==> src/rtl/alu_pkg.sv <==
//==============================================================================
// Module      : alu_pkg
// Description : Shared constants for the ALU datapath: default data width and
//               the 3-bit ALU operation encodings.
// Revision    : 1.0 - initial release
//==============================================================================
`default_nettype none

package alu_pkg;

    localparam int WIDTH_DEFAULT = 32;

    localparam logic [2:0] OP_AND = 3'b000;
    localparam logic [2:0] OP_OR  = 3'b001;
    localparam logic [2:0] OP_ADD = 3'b010;
    localparam logic [2:0] OP_XOR = 3'b011;
    localparam logic [2:0] OP_SRL = 3'b100;
    localparam logic [2:0] OP_SLL = 3'b101;
    localparam logic [2:0] OP_SUB = 3'b110;
    localparam logic [2:0] OP_SLT = 3'b111;

endpackage

`default_nettype wire

==> src/rtl/alu_core.sv <==
//==============================================================================
// Module      : alu_core
// Description : Purely combinational ALU. Computes result and signed-overflow
//               flag for the selected operation.
//               Ports: a, b (operands), op (3-bit select) -> result, ovf.
//               Macro ALU_SHIFT_EN builds the shifter; without it SRL/SLL
//               return 0.
// Revision    : 1.0 - initial release
//==============================================================================
`default_nettype none

module alu_core
    import alu_pkg::*;
#(
    parameter int WIDTH = WIDTH_DEFAULT
) (
    input  logic [WIDTH-1:0] a,
    input  logic [WIDTH-1:0] b,
    input  logic [2:0]       op,
    output logic [WIDTH-1:0] result,
    output logic             ovf
);

    localparam int c_msb = WIDTH - 1;

    logic [WIDTH-1:0] w_sum;
    logic [WIDTH-1:0] w_diff;
    logic             w_add_ovf;
    logic             w_sub_ovf;
    logic             w_slt;
    logic [WIDTH-1:0] w_srl;
    logic [WIDTH-1:0] w_sll;

    assign w_sum  = a + b;
    assign w_diff = a - b;

    // Overflow: like-signed operands for ADD (unlike-signed for SUB) whose
    // result sign differs from a.
    assign w_add_ovf = (a[c_msb] == b[c_msb]) && (w_sum[c_msb]  != a[c_msb]);
    assign w_sub_ovf = (a[c_msb] != b[c_msb]) && (w_diff[c_msb] != a[c_msb]);

    // When signs differ the negative operand is the smaller one; only for
    // like signs is the difference sign trustworthy (no overflow possible).
    assign w_slt = (a[c_msb] != b[c_msb]) ? a[c_msb] : w_diff[c_msb];

`ifdef ALU_SHIFT_EN
    assign w_srl = a >> b[4:0];
    assign w_sll = a << b[4:0];
`else
    assign w_srl = '0;
    assign w_sll = '0;
`endif

    always_comb begin
        result = '0;
        ovf    = 1'b0;
        case (op)
            OP_AND: result = a & b;
            OP_OR : result = a | b;
            OP_ADD: begin
                result = w_sum;
                ovf    = w_add_ovf;
            end
            OP_XOR: result = a ^ b;
            OP_SRL: result = w_srl;
            OP_SLL: result = w_sll;
            OP_SUB: begin
                result = w_diff;
                ovf    = w_sub_ovf;
            end
            OP_SLT: result = {{(WIDTH-1){1'b0}}, w_slt};
            default: result = '0;
        endcase
    end

endmodule

`default_nettype wire

==> src/rtl/alu_datapath.sv <==
//==============================================================================
// Module      : alu_datapath
// Description : Execute-stage datapath: registered ALU result/flags, fetch
//               PC+4 and branch target. All results have one cycle latency;
//               hold stalls every output register, reset overrides hold.
//               Ports: clk, reset (sync, active-high), hold, alu_a, alu_b,
//               alu_op, pc_f, pc_plus4_d, imm_ext -> alu_out, zero, ovf,
//               pc_plus4_f, branch_target.
//               Macro ALU_SHIFT_EN enables SRL/SLL in the ALU.
// Revision    : 1.0 - initial release
//==============================================================================
`default_nettype none

module alu_datapath
    import alu_pkg::*;
#(
    parameter int WIDTH = WIDTH_DEFAULT
) (
    input  logic             clk,
    input  logic             reset,
    input  logic             hold,
    input  logic [WIDTH-1:0] alu_a,
    input  logic [WIDTH-1:0] alu_b,
    input  logic [2:0]       alu_op,
    input  logic [WIDTH-1:0] pc_f,
    input  logic [WIDTH-1:0] pc_plus4_d,
    input  logic [WIDTH-1:0] imm_ext,
    output logic [WIDTH-1:0] alu_out,
    output logic             zero,
    output logic             ovf,
    output logic [WIDTH-1:0] pc_plus4_f,
    output logic [WIDTH-1:0] branch_target
);

    localparam logic [WIDTH-1:0] c_four = WIDTH'(4);

    logic [WIDTH-1:0] w_result;
    logic             w_ovf;
    logic [WIDTH-1:0] w_pc_plus4;
    logic [WIDTH-1:0] w_branch;

    logic [WIDTH-1:0] r_alu_out;
    logic             r_zero;
    logic             r_ovf;
    logic [WIDTH-1:0] r_pc_plus4_f;
    logic [WIDTH-1:0] r_branch_target;

    alu_core #(
        .WIDTH (WIDTH)
    ) u_alu_core (
        .a      (alu_a),
        .b      (alu_b),
        .op     (alu_op),
        .result (w_result),
        .ovf    (w_ovf)
    );

    assign w_pc_plus4 = pc_f + c_four;
    // Immediate is a word offset; two's-complement wrap handles negatives.
    assign w_branch   = pc_plus4_d + (imm_ext << 2);

    always_ff @(posedge clk) begin
        if (reset) begin
            r_alu_out       <= '0;
            r_zero          <= 1'b1;  // matches the cleared alu_out
            r_ovf           <= 1'b0;
            r_pc_plus4_f    <= '0;
            r_branch_target <= '0;
        end else if (!hold) begin
            r_alu_out       <= w_result;
            r_zero          <= (w_result == '0);
            r_ovf           <= w_ovf;
            r_pc_plus4_f    <= w_pc_plus4;
            r_branch_target <= w_branch;
        end
    end

    assign alu_out       = r_alu_out;
    assign zero          = r_zero;
    assign ovf           = r_ovf;
    assign pc_plus4_f    = r_pc_plus4_f;
    assign branch_target = r_branch_target;

endmodule

`default_nettype wire

==> config.mk <==
export PLATFORM = asap7
export DESIGN_NAME = alu_datapath
export DESIGN_NICKNAME = d
export VERILOG_FILES = /design/src/rtl/alu_pkg.sv /design/src/rtl/alu_core.sv /design/src/rtl/alu_datapath.sv
export SDC_FILE = /design/constraint.sdc
export NUM_CORES = 1
export LEC_CHECK = 0
export ABC_AREA = 0
export BUFFER_PORTS_ARGS = -buffer_cell BUFx2_ASAP7_75t_R
export CAP_MARGIN = 10
export CORE_MARGIN = 1
export CORE_UTILIZATION = 25
export CORNER = TC
export CTS_CLUSTER_SIZE = 40
export DETAILED_ROUTE_END_ITERATION = 6
export SYNTH_ARGS = -nofsm -noshare
export SYNTH_HDL_FRONTEND = slang
export SYNTH_HIERARCHICAL = 1
export SYNTH_MINIMUM_KEEP_SIZE = 0
export SYNTH_SLANG_ARGS = --single-unit
==> constraint.sdc <==
# times in ps, capacitances in fF
create_clock -name clk -period 710 [get_ports clk]
set_clock_uncertainty 5 [all_clocks]
set_input_delay 142 -clock clk [delete_from_list [all_inputs] [get_ports clk]]
set_output_delay 142 -clock clk [all_outputs]
set_load 3 [all_outputs]
; ---- Word level (Yosys, flattened, before mapping)
; Cells that the tools add are included.
[word_totals]
ff_bits = 98
in_bits = 166
out_inout_bits = 98
elab_cells = 31
[op_classes]
addsub = 4
eq_ne = 11
mux = 3
bitwise = 3
n_reduce_logical = 5
[ops]
columns = cell, count
row1 = $pmux W32 S7, 1
row2 = $add A32 B32 Y32, 2
row3 = $add A32 B3 Y32 const B, 1
row4 = $and A32 B32 Y32, 1
row5 = $logic_not A32 Y1, 1
row6 = $or A32 B32 Y32, 1
row7 = $sub A32 B32 Y32, 1
row8 = $xor A32 B32 Y32, 1
row9 = $eq A3 B3 Y1 const B, 4
row10 = $eq A3 B2 Y1 const B, 2
row11 = $eq A3 B1 Y1 const B, 1
row12 = $logic_not A3 Y1, 1
row13 = $ne A1 B1 Y1, 3
row14 = $logic_and A1 B1 Y1, 2
row15 = $pmux W1 S2, 1
row16 = $reduce_or A2 Y1, 1
row17 = $eq A1 B1 Y1, 1
row18 = $mux W1, 1

; ---- Depth between registers and ports, before layout
; Gate-level depths: netlist of the first run.
[depth]
ltp_word = 4
depth_mapped = 18

; ---- By module
; Netlist of the first run, hierarchy kept.
[modules_own_cells]
columns = mod, n_inst, cells_each, area_per_inst_um2, seq_area_each_um2
row1 = alu_datapath, 1, 775, 96.534, 28.577
row2 = alu_core, 1, 797, 83.296, 0.000

; ---- Worst setup path before layout of the first run
; OpenSTA, ideal clock, no wires.
[synth_timing]
path_type = input-to-reg
start = in alu_a[24]
end = reg r_zero (netlist: zero)
arrival_ps = 655.5
slack_ps = 30.8
cell_stages = 16
path_cell_list = BUFx2 > XOR2x2 > OR4x1 > OA211x2 > OR4x1 > AO21x1 > AO21x1 > AND2x2 > FAx1 > AO222x2 > OR4x1 > OR5x1 > OR3x1 > OR4x1 > OA211x2 > INVx1
[synth_between]
word_cells_on_any_way = 8
classes_between = add/sub: 2 / mux: 2 / bitwise: 3 / reduce/logical: 1
[synth_rtl]
columns = element, line_no
row1 = "start, declared", alu_datapath.sv:22  ; input logic [WIDTH-1:0] alu_a,
row2 = $add A32 B32 Y32 / $sub A32 B32 Y32 (equally long branches), "alu_core.sv:34, alu_core.sv:35"
row3 = $pmux W32 S7 *, alu_core.sv:57  ; case (op)
row4 = via w_result[31], alu_datapath.sv:37  ; logic [WIDTH-1:0] w_result;
row5 = $logic_not A32 Y1 *, alu_datapath.sv:71  ; r_zero <= (w_result == '0);
row6 = "end signal, assigned", alu_datapath.sv:71
row7 = "end, declared", alu_datapath.sv:43  ; logic r_zero;
; The timed path passes the listed nets; every way through them passes the cells marked *.
; A chain may end at the register's enable or synchronous reset.

; ---- Worst setup path after layout of the first run
[layout_timing]
start = in alu_b[25]
end = reg r_zero (netlist: zero)
[layout_between]
word_cells_on_any_way = 8
classes_between = add/sub: 2 / mux: 2 / bitwise: 3 / reduce/logical: 1
[layout_rtl]
columns = element, line_no
row1 = "start, declared", alu_datapath.sv:23  ; input logic [WIDTH-1:0] alu_b,
row2 = $add A32 B32 Y32 / $sub A32 B32 Y32 (equally long branches), "alu_core.sv:34, alu_core.sv:35"
row3 = $pmux W32 S7 *, alu_core.sv:57
row4 = via w_result[31], alu_datapath.sv:37
row5 = $logic_not A32 Y1 *, alu_datapath.sv:71
; Marks and branches as above.

==> summary.md, run 1 <==
| Metric | Value |
|---|---|
| Largest net degree at the start of global routing | 89 |
| Final Hold Fails | 0 |
| Vias | 15800 |
| Hold wc startpoint | pc_plus4_f[31]$_SDFFE_PP0N_ |
| Setup TNS Final | 0 ps |
| Post-DP HPWL | about 4400 µm |
| Initial Util | between 20% and 30% |
| M2 Use GR | a little under a fifth |
| Pins Over Slew Limit | 0 |
| Wirelength per Cell | about 2.6 µm |
| Top Usage Layer GRT | M2 |
| Number of clock buffers inserted by TritonCTS | 9 |
| Syn-to-layout area delta | 16.1% |
| Vias in the first global route | ~14000 |
| CTS clk-pin slew, worst paths | between 15 and 20 ps |
| Worst r2r src | alu_out[15]$_SDFFE_PP0N_ |
| Syn nets | approximately 1700 |
| Cell area power density | roughly 3300 mW/mm² |
| Ports | 264 |
| Worst setup path startpoint | alu_b[25] |
| Critical Path End Type | flop |
| Longest Clk Path Bufs | 2 |
| Yosys reg bits | a little under 100 |
| Required @ worst endpoint | between 700 and 800 ps |
| Fin crit period | between 600 and 700 ps |
| TritonCTS Sinks | a little under 100 |
| Fin Hold WS | around 47 ps |
| Setup bufs post-CTS | 0 |
| Share of cells above drive strength 1 | 51.3% |
| Die area | 831 µm² |
| R2R setup slack | around 580 ps |
| Synth Flop Type | DFFHQNx1 |
| GR Util All Layers | between 7 and 8% |
| Async set-or-reset flop fraction in the synthesized netlist | 0% |
| Nets | 1989 |
| Syn Inst Count | about 1600 |
| Final RePlAce weighted congestion | 0.596 |
| Wirelength, routed | 5330 µm |
| FP Rows | around 100 |
| Setup violations, final | 0 |
| Slew at the pin closest to its max-slew limit | around 260 ps |
| M2 Routed Length | between 2000 and 2500 µm |
| Final ANT Viol Nets | 0 |
| Number of buffers inserted by hold repair at cts | 0 |
| DRC violations left | 0 |
| Vias per cell | 7.64 |
| M4 WL post-DR | between 600 and 700 µm |
| M4 Resource Use GR | under 10% |
| Commonest non-fill, non-tap cell in the layout | BUFx2 |
| Status | finished clean |
| Tcrit/Tclk final | between 80% and 90% |
| Post-cts resize count | 0 |
| Die X | between 20 and 30 µm |
| Sequential element share of the synthesized area | 15.9% |
| Max Cap Viol | 0 |
| TritonCTS clock tree | done |
| Crit Path Max Fanout | 5 |
| Diode count | 0 |
| Core ar. | between 700 and 800 µm² |
| Worst-skew pair later-pin latency | 57 ps |
| Root buf cell | BUFx8 |
| CP arrival | around 670 ps |
| Worst slew margin | between 10% and 20% |
| Filler Cells Inserted | 3287 |
| Number of port buffers | about 260 |
| DR pass1 iterations | 5 |
| Avg Cell Area, Syn | about 0.11 µm² |
| 1st-iter DRT viols | 372 |
| Highest Clock Rate | 1580 MHz |
| Chip Height | ~29 µm |
| Worst setup SP type | primary input |
| CP Class | in -> reg |
| Global Route M3 Usage | between 10% and 20% |
| GR Overflow Total | 0 |
| Post-Syn Area | between 150 and 200 µm² |
| Depth of the CTS H-tree | 3 |
| Synth cell types | 49 |
| M3 Wirelength | ~2400 µm |
| First-pass GRT wire length | about 7900 µm |
| Worst min-delay path class | reg -> reg |
| Max VDD drop | ~3.2 mV |
| Most frequent cells in the layout | BUFx2 (262), INVx1 (172), AND2x2 (147), AO21x1 (146), OA211x2 (99) |
| RSZ-0062 raised after global routing | false |
| Yosys warnings | 33 |
| Pleak | about 0.16 µW |
==> flip-flops by register name (all words and copies together) (netlist names) <==
register / count
pc_plus4_f: 32
ovf: 1
alu_out: 32
zero: 1
branch_target: 32
==> kinds of logic after synthesis <==
group	Yosys count	synth area share [%]
buffers and inverters	256	7.82
AOI/OAI and AO/OA	494	32.5
adders and majority gates	78	5.85
xor gates and xnor gates	132	11.8
DFF	98	15.9
and+or+nand+nor	514	26.1
==> worst max-delay path, stage by stage <==
cell and delay (ps):
BUFx2 22, XOR2x2 34, OR4x1 36, OA211x2 38, OR4x1 43, AO21x1 29
AO21x1 27, AND2x2 24, FAx1 38, AO222x2 47, OR4x1 33, OR5x1 49
OR3x1 29, OR4x1 34, OA211x2 37, INVx1 11
==> layer usage <==
metal  vias to the layer above  part of all wire (%)
M1                        6048                     -
M2                        8652                    40
M3                         971                    45
M4                         141                    12
M5                           8                   2.7
M6                           0                     0
M7                           -                     0
==> cell type report <==
cell class              count  area (µm²)  share of cell area [%]
clock inverters             1       0.321                   0.154
well taps                 248        7.23                    3.46
clock buffers              15        3.47                    1.66
inverters                 174        7.65                    3.67
multi-input cells        1218         137                    65.7
repair buffers            318        24.3                    11.6
flip-flops and latches     98        28.6                    13.7
==> metrics by stage <==
stage | std cells | area, µm² | utilization, % | total power [µW] | setup slack (ps)
finish | 2072 | 209 | 29.2 | 697 | 77.5
global route | 2072 | 209 | 29.2 | 722 | 67.4
CTS | 2072 | 209 | 29.2 | 701 | 82.4
detailed placement | 2056 | 205 | 28.6 | 536 | 11.4
global placement | 2056 | 205 | 28.6 | 534 | 11.5
floorplan | 1572 | 180 | - | 454 | 30.8
==> where the power goes <==
group | internal (µW) | switching (µW)
registers | 179 | 6.68
logic | 169 | 176
clock network | 103 | 63.1
total | 451 | 246
==> final timing paths <==
kind | to | depth (start not counted)
worst max-delay path | zero$_SDFFE_PP1N_ | 16
worst max register to register | alu_out[15]$_SDFFE_PP0N_ | 4
worst min register to register | pc_plus4_f[31]$_SDFFE_PP0N_ | 1
worst min-delay path | pc_plus4_f[31]$_SDFFE_PP0N_ | 1
==> synth_stat cells, types with 5 or more instances <==
master	instances	share of area [%]
MAJx2	74	5.4
AND3x1	66	3.2
AO221x1	28	2.3
AOI221x1	5	0.57
XOR2x2	71	6.3
OA21x2	41	2.3
AO211x2	5	0.65
OR3x1	32	1.6
AO31x2	10	1.3
NOR2x1	40	1.9
AO21x1	146	7.1
AND4x1	25	1.4
INVx1	174	4.2
AO22x1	23	1.7
AOI211x1	13	1.3
OR2x2	68	3.3
NAND3x1	6	0.54
BUFx2	70	2.8
DFFHQNx1	98	16
OA22x2	8	0.65
OAI21x1	22	1.4
OA211x2	99	6.4
BUFx3	7	0.34
AND2x2	147	7.2
XNOR2x2	56	5.0
OR5x1	5	0.32
OR4x1	17	0.96
OAI22x1	11	0.89
AO32x1	20	1.3
AOI21x1	46	3.0
NAND2x1	96	4.7
Power figures use the tool's default switching activity.
==> run 2: changes to the inputs <==
Settings changed: ABC_AREA 0 to 1.
==> summary.md, run 2 <==
| Metric | Value |
|---|---|
| Status | finished clean (unchanged) |
| Switching pwr | 321 µW (was 246 µW) |
| Share of cells above drive strength 1 | 36.5% (was 51.3%) |
| Synth area leaders | DFFHQNx1 (13%), AOI21x1 (13%), OAI21x1 (9.6%) (was DFFHQNx1 (16%), AND2x2 (7.2%), AO21x1 (7.1%)) |
| Max VDD drop | 1.13 mV (was 3.19 mV) |
| Number of buffers inserted by hold repair at cts | 0 (unchanged) |
| Commonest non-fill, non-tap cell in the layout | INVx1 (was BUFx2) |
| Synth Flop Type | DFFHQNx1 (unchanged) |
| TritonCTS clock tree | done (unchanged) |
| TritonCTS Sinks | 98 (unchanged) |
| CP arrival | 580 ps (was 674 ps) |
| Post-synthesis compound-gate area fraction | 36.2% (was 32.5%) |
| Buf/Inv on CP | 4 (was 2) |
| Highest Clock Rate | 1850 MHz (was 1580 MHz) |
| Combinational group share of total power | 56.0% (was 49.5%) |
| FP Rows | 108 (was 99) |
| Syn nets | 2160 (was 1742) |
| Pleak | 0.182 µW (was 0.165 µW) |
| Vias per cell | 6.69 (was 7.64) |
| RSZ-0062 raised after global routing | false (unchanged) |
| CP top delay family | simple AND/OR/NAND/NOR gates (unchanged) |
| Worst path max stage delay | 50 ps (was 49 ps) |
| Adder-cell share of the synthesized area | 0.563% (was 5.85%) |
| Setup bufs post-CTS | 0 (unchanged) |
| Setup violations, final | 0 (unchanged) |
| Yosys warnings | 33 (unchanged) |
| Placed insts | 2472 (was 2056) |
| Most frequent cell after synthesis | INVx1 (unchanged) |
| Die area | 981 µm² (was 831 µm²) |
| Worst setup SP type | primary input (unchanged) |
| Tcrit/Tclk final | 76.0% (was 89.1%) |
| Slowest cell on the critical path | OR5x1 (unchanged) |
| Wirelength, routed | 6080 µm (was 5330 µm) |
| Largest net degree at the start of global routing | 54 (was 89) |
| Core ar. | 853 µm² (was 716 µm²) |
| CTS clk-pin slew, worst paths | 21 ps (was 20 ps) |
| Filler Cells Inserted | 4219 (was 3287) |
| Yosys reg bits | 98 (unchanged) |
| Simple-gate share of the synthesized area | 30.2% (was 26.1%) |
| Async set-or-reset flop fraction in the synthesized netlist | 0% (unchanged) |
| Register area | 28.6 µm² (unchanged) |
| Post-Syn Area | 215 µm² (was 180 µm²) |
| Avg Cell Area, Syn | 0.108 µm² (was 0.114 µm²) |
| Synth cell types | 47 (was 49) |
| Area of the multi-input gates | 166 µm² (was 137 µm²) |
| Number of port buffers | 261 (unchanged) |
| Worst-skew pair later-pin latency | 59 ps (was 57 ps) |
| 1st-iter DRT viols | 175 (was 372) |
| Fin cells | 2488 (was 2072) |
| Xor/xnor share of the synthesized area | 10.1% (was 11.8%) |
| CP Class | in -> reg (unchanged) |
| Internal | 404 µW (was 451 µW) |
| Nets | 2382 (was 1989) |
| Syn Inst Count | 1990 (was 1572) |
| DR pass1 iterations | 4 (was 5) |
| Final Hold Fails | 0 (unchanged) |
| CP dominant cell by count | OAI21x1 (was OR4x1) |
| Slew at the pin closest to its max-slew limit | 224 ps (was 257 ps) |
| GR Overflow Total | 0 (unchanged) |
| Initial Util | 25.2% (was 25.1%) |
| Final ANT Viol Nets | 0 (unchanged) |
| Post-cts resize count | 0 (unchanged) |
| GR Util All Layers | 7.40% (was 7.49%) |
| Setup TNS Final | 0 ps (unchanged) |
| Syn-to-layout area delta | 12.2% (was 16.1%) |
| Worst min-delay path class | reg -> reg (unchanged) |
| Crit Path Max Fanout | 4 (was 5) |
| Max Cap Viol | 0 (unchanged) |
| Vias in the first global route | 15200 (was 14100) |
| Chip Height | 31.3 µm (was 28.8 µm) |
| DRC violations left | 0 (unchanged) |
| Final RePlAce weighted congestion | 0.611 (was 0.596) |
| Most frequent cells in the layout | INVx1 (314), BUFx2 (260), AOI21x1 (243), NAND2x1 (217), NOR2x1 (195) (was BUFx2 (262), INVx1 (172), AND2x2 (147), AO21x1 (146), OA211x2 (99)) |
| Cell area power density | 3010 mW/mm² (was 3340 mW/mm²) |
| Seq pwr share | 25.0% (was 26.7%) |
| Longest Clk Path Bufs | 2 (unchanged) |
| Root buf cell | BUFx8 (unchanged) |
| First-pass GRT wire length | 8840 µm (was 7880 µm) |
| Post-DP HPWL | 5330 µm (was 4400 µm) |
| Synth top area share | 13.3% (was 15.9%) |
| Worst path cell trace | BUFx2 > AND2x2 > INVx1 > FAx1 > INVx1 > NOR2x1 > OAI21x1 > OAI21x1 > AOI21x1 > INVx2 > AOI21x1 > NOR2x1 > OAI21x1 > NAND2x1 > OR4x1 > OR5x1 > OAI21x1 > AO21x1 (was BUFx2 > XOR2x2 > OR4x1 > OA211x2 > OR4x1 > AO21x1 > AO21x1 > AND2x2 > FAx1 > AO222x2 > OR4x1 > OR5x1 > OR3x1 > OR4x1 > OA211x2 > INVx1) |
| Depth of the CTS H-tree | 3 (unchanged) |
| Sequential element share of the synthesized area | 13.3% (was 15.9%) |
| Util after Layout | 28.3% (was 29.2%) |
| Required @ worst endpoint | 751 ps (was 752 ps) |
| Diode count | 0 (unchanged) |
| Number of clock buffers inserted by TritonCTS | 9 (unchanged) |
| Wirelength per Cell | 2.44 µm (was 2.57 µm) |
| Switching part of the total | 44.3% (was 35.3%) |
| Clock power share | 19.0% (was 23.8%) |
| Commonest cells post-synth | INVx1 (316), AOI21x1 (243), NAND2x1 (217) (was INVx1 (174), AND2x2 (147), AO21x1 (146)) |
| Die X | 31.3 µm (was 28.8 µm) |
| Worst slew margin | 30.0% (was 19.8%) |
| Ports | 264 (unchanged) |
| Critical Path End Type | flop (unchanged) |
| Vias | 16600 (was 15800) |
| Fin crit period | 539 ps (was 632 ps) |
| Pins Over Slew Limit | 0 (unchanged) |
| Largest family of logic cells by synthesized area | compound AO/OA/AOI/OAI gates (unchanged) |
| Synth area leader | DFFHQNx1 (unchanged) |
==> run 2: changes by cell type in the layout (fill, tap and decap cells not counted), moves of 87 or more <==
cell     before  now
NOR2x1       40  195
OA211x2      99    5
NAND2x1      96  217
OAI21x1      22  176
INVx1       172  314
AOI21x1      46  243
OA21x2       41  177
AO21x1      146   59
==> run 2: final cells by class <==
| class | count | share of cell area [%] |
|---|---|---|
| clock buffers | 11 | 0.919 |
| clock inverters | 5 | 0.508 |
| inverters | 343 | 6.47 |
| multi-input cells | 1491 | 68.7 |
| flip-flops and latches | 98 | 11.9 |
| well taps | 271 | 3.28 |
| repair buffers | 269 | 8.26 |
==> run 2: cell families (layout without fill, tap and decap cells) <==
logic type	count (synthesis)	count (layout)
fa+ha+maj	7	7
compound gates	695	695
buf+inv	401	628
flops	98	98
xor+xnor	135	135
simple gates	654	654
==> run 2: per-layer routing <==
metal	vias to the layer above	track usage (%)	wire length, µm
M2	8926	16.1	2270
M5	0	2.48	334
M3	726	14.9	2860
M6	0	0	0
M7	-	0	0
M1	6826	-	-
M4	157	2.56	608
==> run 2: stage by stage <==
step	setup WS (ps)	hold slack (ps)	power (µW)	cell area, µm²
after floorplan	175	45.4	513	215
after global placement	107	46.7	594	238
after detailed placement	108	47.1	595	238
after CTS	178	47.2	731	241
after global routing	156	48.8	754	241
final	171	46.8	725	241
==> run 2: path summary, 6_finish.rpt <==
kind,slack (ps),cells after the start,endpoint,startpoint
worst max-delay path,171,18,zero$_SDFFE_PP1N_,alu_b[0]
worst min register to register,47,1,pc_plus4_f[2]$_SDFFE_PP0N_,pc_plus4_f[2]$_SDFFE_PP0N_
worst min-delay path,47,1,pc_plus4_f[2]$_SDFFE_PP0N_,pc_plus4_f[2]$_SDFFE_PP0N_
worst max register to register,579,4,branch_target[24]$_SDFFE_PP0N_,branch_target[24]$_SDFFE_PP0N_
==> run 2: power by group through the flow <==
stage / Clock (µW) / Sequential (µW) / Combinational, µW
2_1_floorplan: 0 / 187 / 326
3_3_place_gp: 0 / 188 / 406
3_5_place_dp: 0 / 188 / 407
4_1_cts: 141 / 181 / 408
5_1_grt: 146 / 182 / 426
6_report: 138 / 181 / 406
==> run 3: changes to the inputs <==
Settings changed: ABC_AREA 1 to 0.
Clock period 710 ps to 450 ps, I/O delays scaled along.
==> summary.md, run 3 (same netlist as run 1, synthesis figures left out) <==
| Metric | Value |
|---|---|
| Status | finished, violations left (was finished clean) |
| Failing checks | negative setup slack |
| 1st-iter DRT viols | 368 (was 175) |
| TritonCTS Sinks | 98 (unchanged) |
| Pleak | 0.203 µW (was 0.182 µW) |
| Vias in the first global route | 15500 (was 15200) |
| Max Cap Viol | 0 (unchanged) |
| Setup violations, final | 5 (was 0) |
| Filler Cells Inserted | 3442 (was 4219) |
| Die area | 831 µm² (was 981 µm²) |
| Design area | 237 µm² (was 241 µm²) |
| Crit Path Max Fanout | 4 (unchanged) |
| Nets | 2287 (was 2382) |
| Number of port buffers | 261 (unchanged) |
| Critical Path End Type | flop (unchanged) |
| FP Rows | 99 (was 108) |
| Area of the multi-input gates | 138 µm² (was 166 µm²) |
| Fin crit period | roughly 560 ps |
| First-pass GRT wire length | 8370 µm (was 8840 µm) |
| RSZ-0062 raised after global routing | true (was false) |
| Core ar. | 716 µm² (was 853 µm²) |
| Vias per cell | 7.09 (was 6.69) |
| Fin Hold WS | 46.5 ps (was 46.8 ps) |
| Chip Height | 28.8 µm (was 31.3 µm) |
| Worst slew margin | 52.6% (was 30.0%) |
| Most frequent cells in the layout | BUFx3 (336), BUFx2 (240), INVx1 (166), AO21x1 (146), AND2x2 (144) (was INVx1 (314), BUFx2 (260), AOI21x1 (243), NAND2x1 (217), NOR2x1 (195)) |
| TritonCTS clock tree | done (unchanged) |
| Wirelength per Cell | 2.37 µm (was 2.44 µm) |
| CP Class | in -> reg (unchanged) |
| GR Util All Layers | 7.91% (was 7.40%) |
| Slew at the pin closest to its max-slew limit | 152 ps (was 224 ps) |
| Fin cells | 2370 (was 2488) |
| Die X | 28.8 µm (was 31.3 µm) |
| Hold depth | 1 (unchanged) |
| GR Overflow Total | 0 (unchanged) |
| DR pass1 iterations | 4 (unchanged) |
| Post-DP HPWL | 4830 µm (was 5330 µm) |
| Max VDD drop | 3.73 mV (was 1.13 mV) |
| Pins Over Slew Limit | 0 (unchanged) |
| Depth of the CTS H-tree | 3 (unchanged) |
| Placed insts | 2335 (was 2472) |
| Ports | 264 (unchanged) |
| Vias | 16800 (was 16600) |
| Top Usage Layer GRT | M2 (unchanged) |
| Dpl cell area | 231 µm² (was 238 µm²) |
| Final ANT Viol Nets | 0 (unchanged) |
| Initial Util | 25.1% (was 25.2%) |
| Highest Clock Rate | around 1800 MHz |
| Worst min-delay path class | reg -> reg (unchanged) |
| M4 Resource Use GR | 2.78% (was 2.56%) |
| Setup ws final | -114 ps (was 171 ps) |
| Commonest non-fill, non-tap cell in the layout | BUFx3 (was INVx1) |
| Number of clock buffers inserted by TritonCTS | 9 (unchanged) |
| Wirelength, routed | 5620 µm (was 6080 µm) |
| Cell area power density | 4810 mW/mm² (was 3010 mW/mm²) |
| Tcrit/Tclk final | 125% |
| Global Route M3 Usage | 15.5% (was 14.9%) |
| M2 Use GR | 18.4% (was 16.1%) |
| Register area | 28.6 µm² (unchanged) |
| Final RePlAce weighted congestion | 0.605 (was 0.611) |
| Worst setup SP type | primary input (unchanged) |
| Largest net degree at the start of global routing | 50 (was 54) |
| Worst-skew pair later-pin latency | 59 ps (about the same) |
| Util after Layout | 33.1% (was 28.3%) |
| Total power | 1140 µW (was 725 µW) |
| Final Hold Fails | 0 (unchanged) |
| Root buf cell | BUFx8 (unchanged) |
| Diode count | 0 (unchanged) |
| Required @ worst endpoint | 490 ps (was 751 ps) |
| Depth of the worst register-to-register path | 4 (unchanged) |
| Share of cells above drive strength 1 | 58.8% (was 36.5%) |
| Longest Clk Path Bufs | 2 (unchanged) |
| Syn-to-layout area delta | 31.8% (was 12.2%) |
| CTS clk-pin slew, worst paths | 18 ps (was 21 ps) |
| CP arrival | 604 ps (was 580 ps) |
| DRC violations left | 0 (unchanged) |
run 3: metrics by stage:
| stage | setup TNS [ps] | worst slack, ps |
|---|---|---|
| 2_1_floorplan | -201 | -162 |
| 3_3_place_gp | -1328 | -185 |
| 3_5_place_dp | -1419 | -193 |
| 4_1_cts | -143 | -116 |
| 5_1_grt | -200 | -125 |
| 6_report | -153 | -114 |
run 3: layout make-up:
cell class / instances / area share (%)
tap: 248 / 3.05
clock buffer: 14 / 1.00
timing repair buffer: 616 / 22.5
clock inverter: 2 / 0.0738
inverter: 174 / 3.31
sequential: 98 / 12.1
multi-input combinational: 1218 / 58.1
run 3: layer usage:
metal	share of wire (%)	routed length, µm
M7	0	0
M6	0	0
M5	3.1	173
M4	11	623
M3	46	2610
M2	39	2210
run 3: path summary, 6_finish.rpt:
check / from / end / slack (ps)
setup / recovery: alu_b[25] / zero$_SDFFE_PP1N_ / -114
hold / removal: branch_target[25]$_SDFFE_PP0N_ / branch_target[25]$_SDFFE_PP0N_ / 47
setup reg to reg: alu_out[15]$_SDFFE_PP0N_ / alu_out[15]$_SDFFE_PP0N_ / 318
hold reg to reg: branch_target[25]$_SDFFE_PP0N_ / branch_target[25]$_SDFFE_PP0N_ / 47
run 3: power breakdown:
group / internal [µW] / switching (µW)
Sequential: 283 / 10.6
Combinational: 347 / 300
Clock: 105 / 96.2
run 3: repair_timing:
action,in CTS,in global routing
resized for setup,50,18
hold buffers,0,0
pin swaps,60,50
setup buffers,13,10
setup endpoints to repair,11,12
cloned,0,0
run 3: critical path: stages:
cell and delay (ps):
BUFx12f 13, XOR2x2 29, OR4x1 38, OA211x2 40, OR4x1 39, AO21x1 28
AO21x1 26, AND2x2 24, FAx1 41, AO222x2 49, OR4x1 33, OR5x1 45
OR3x1 30, OR4x1 32, OA211x2 35, INVx1 10
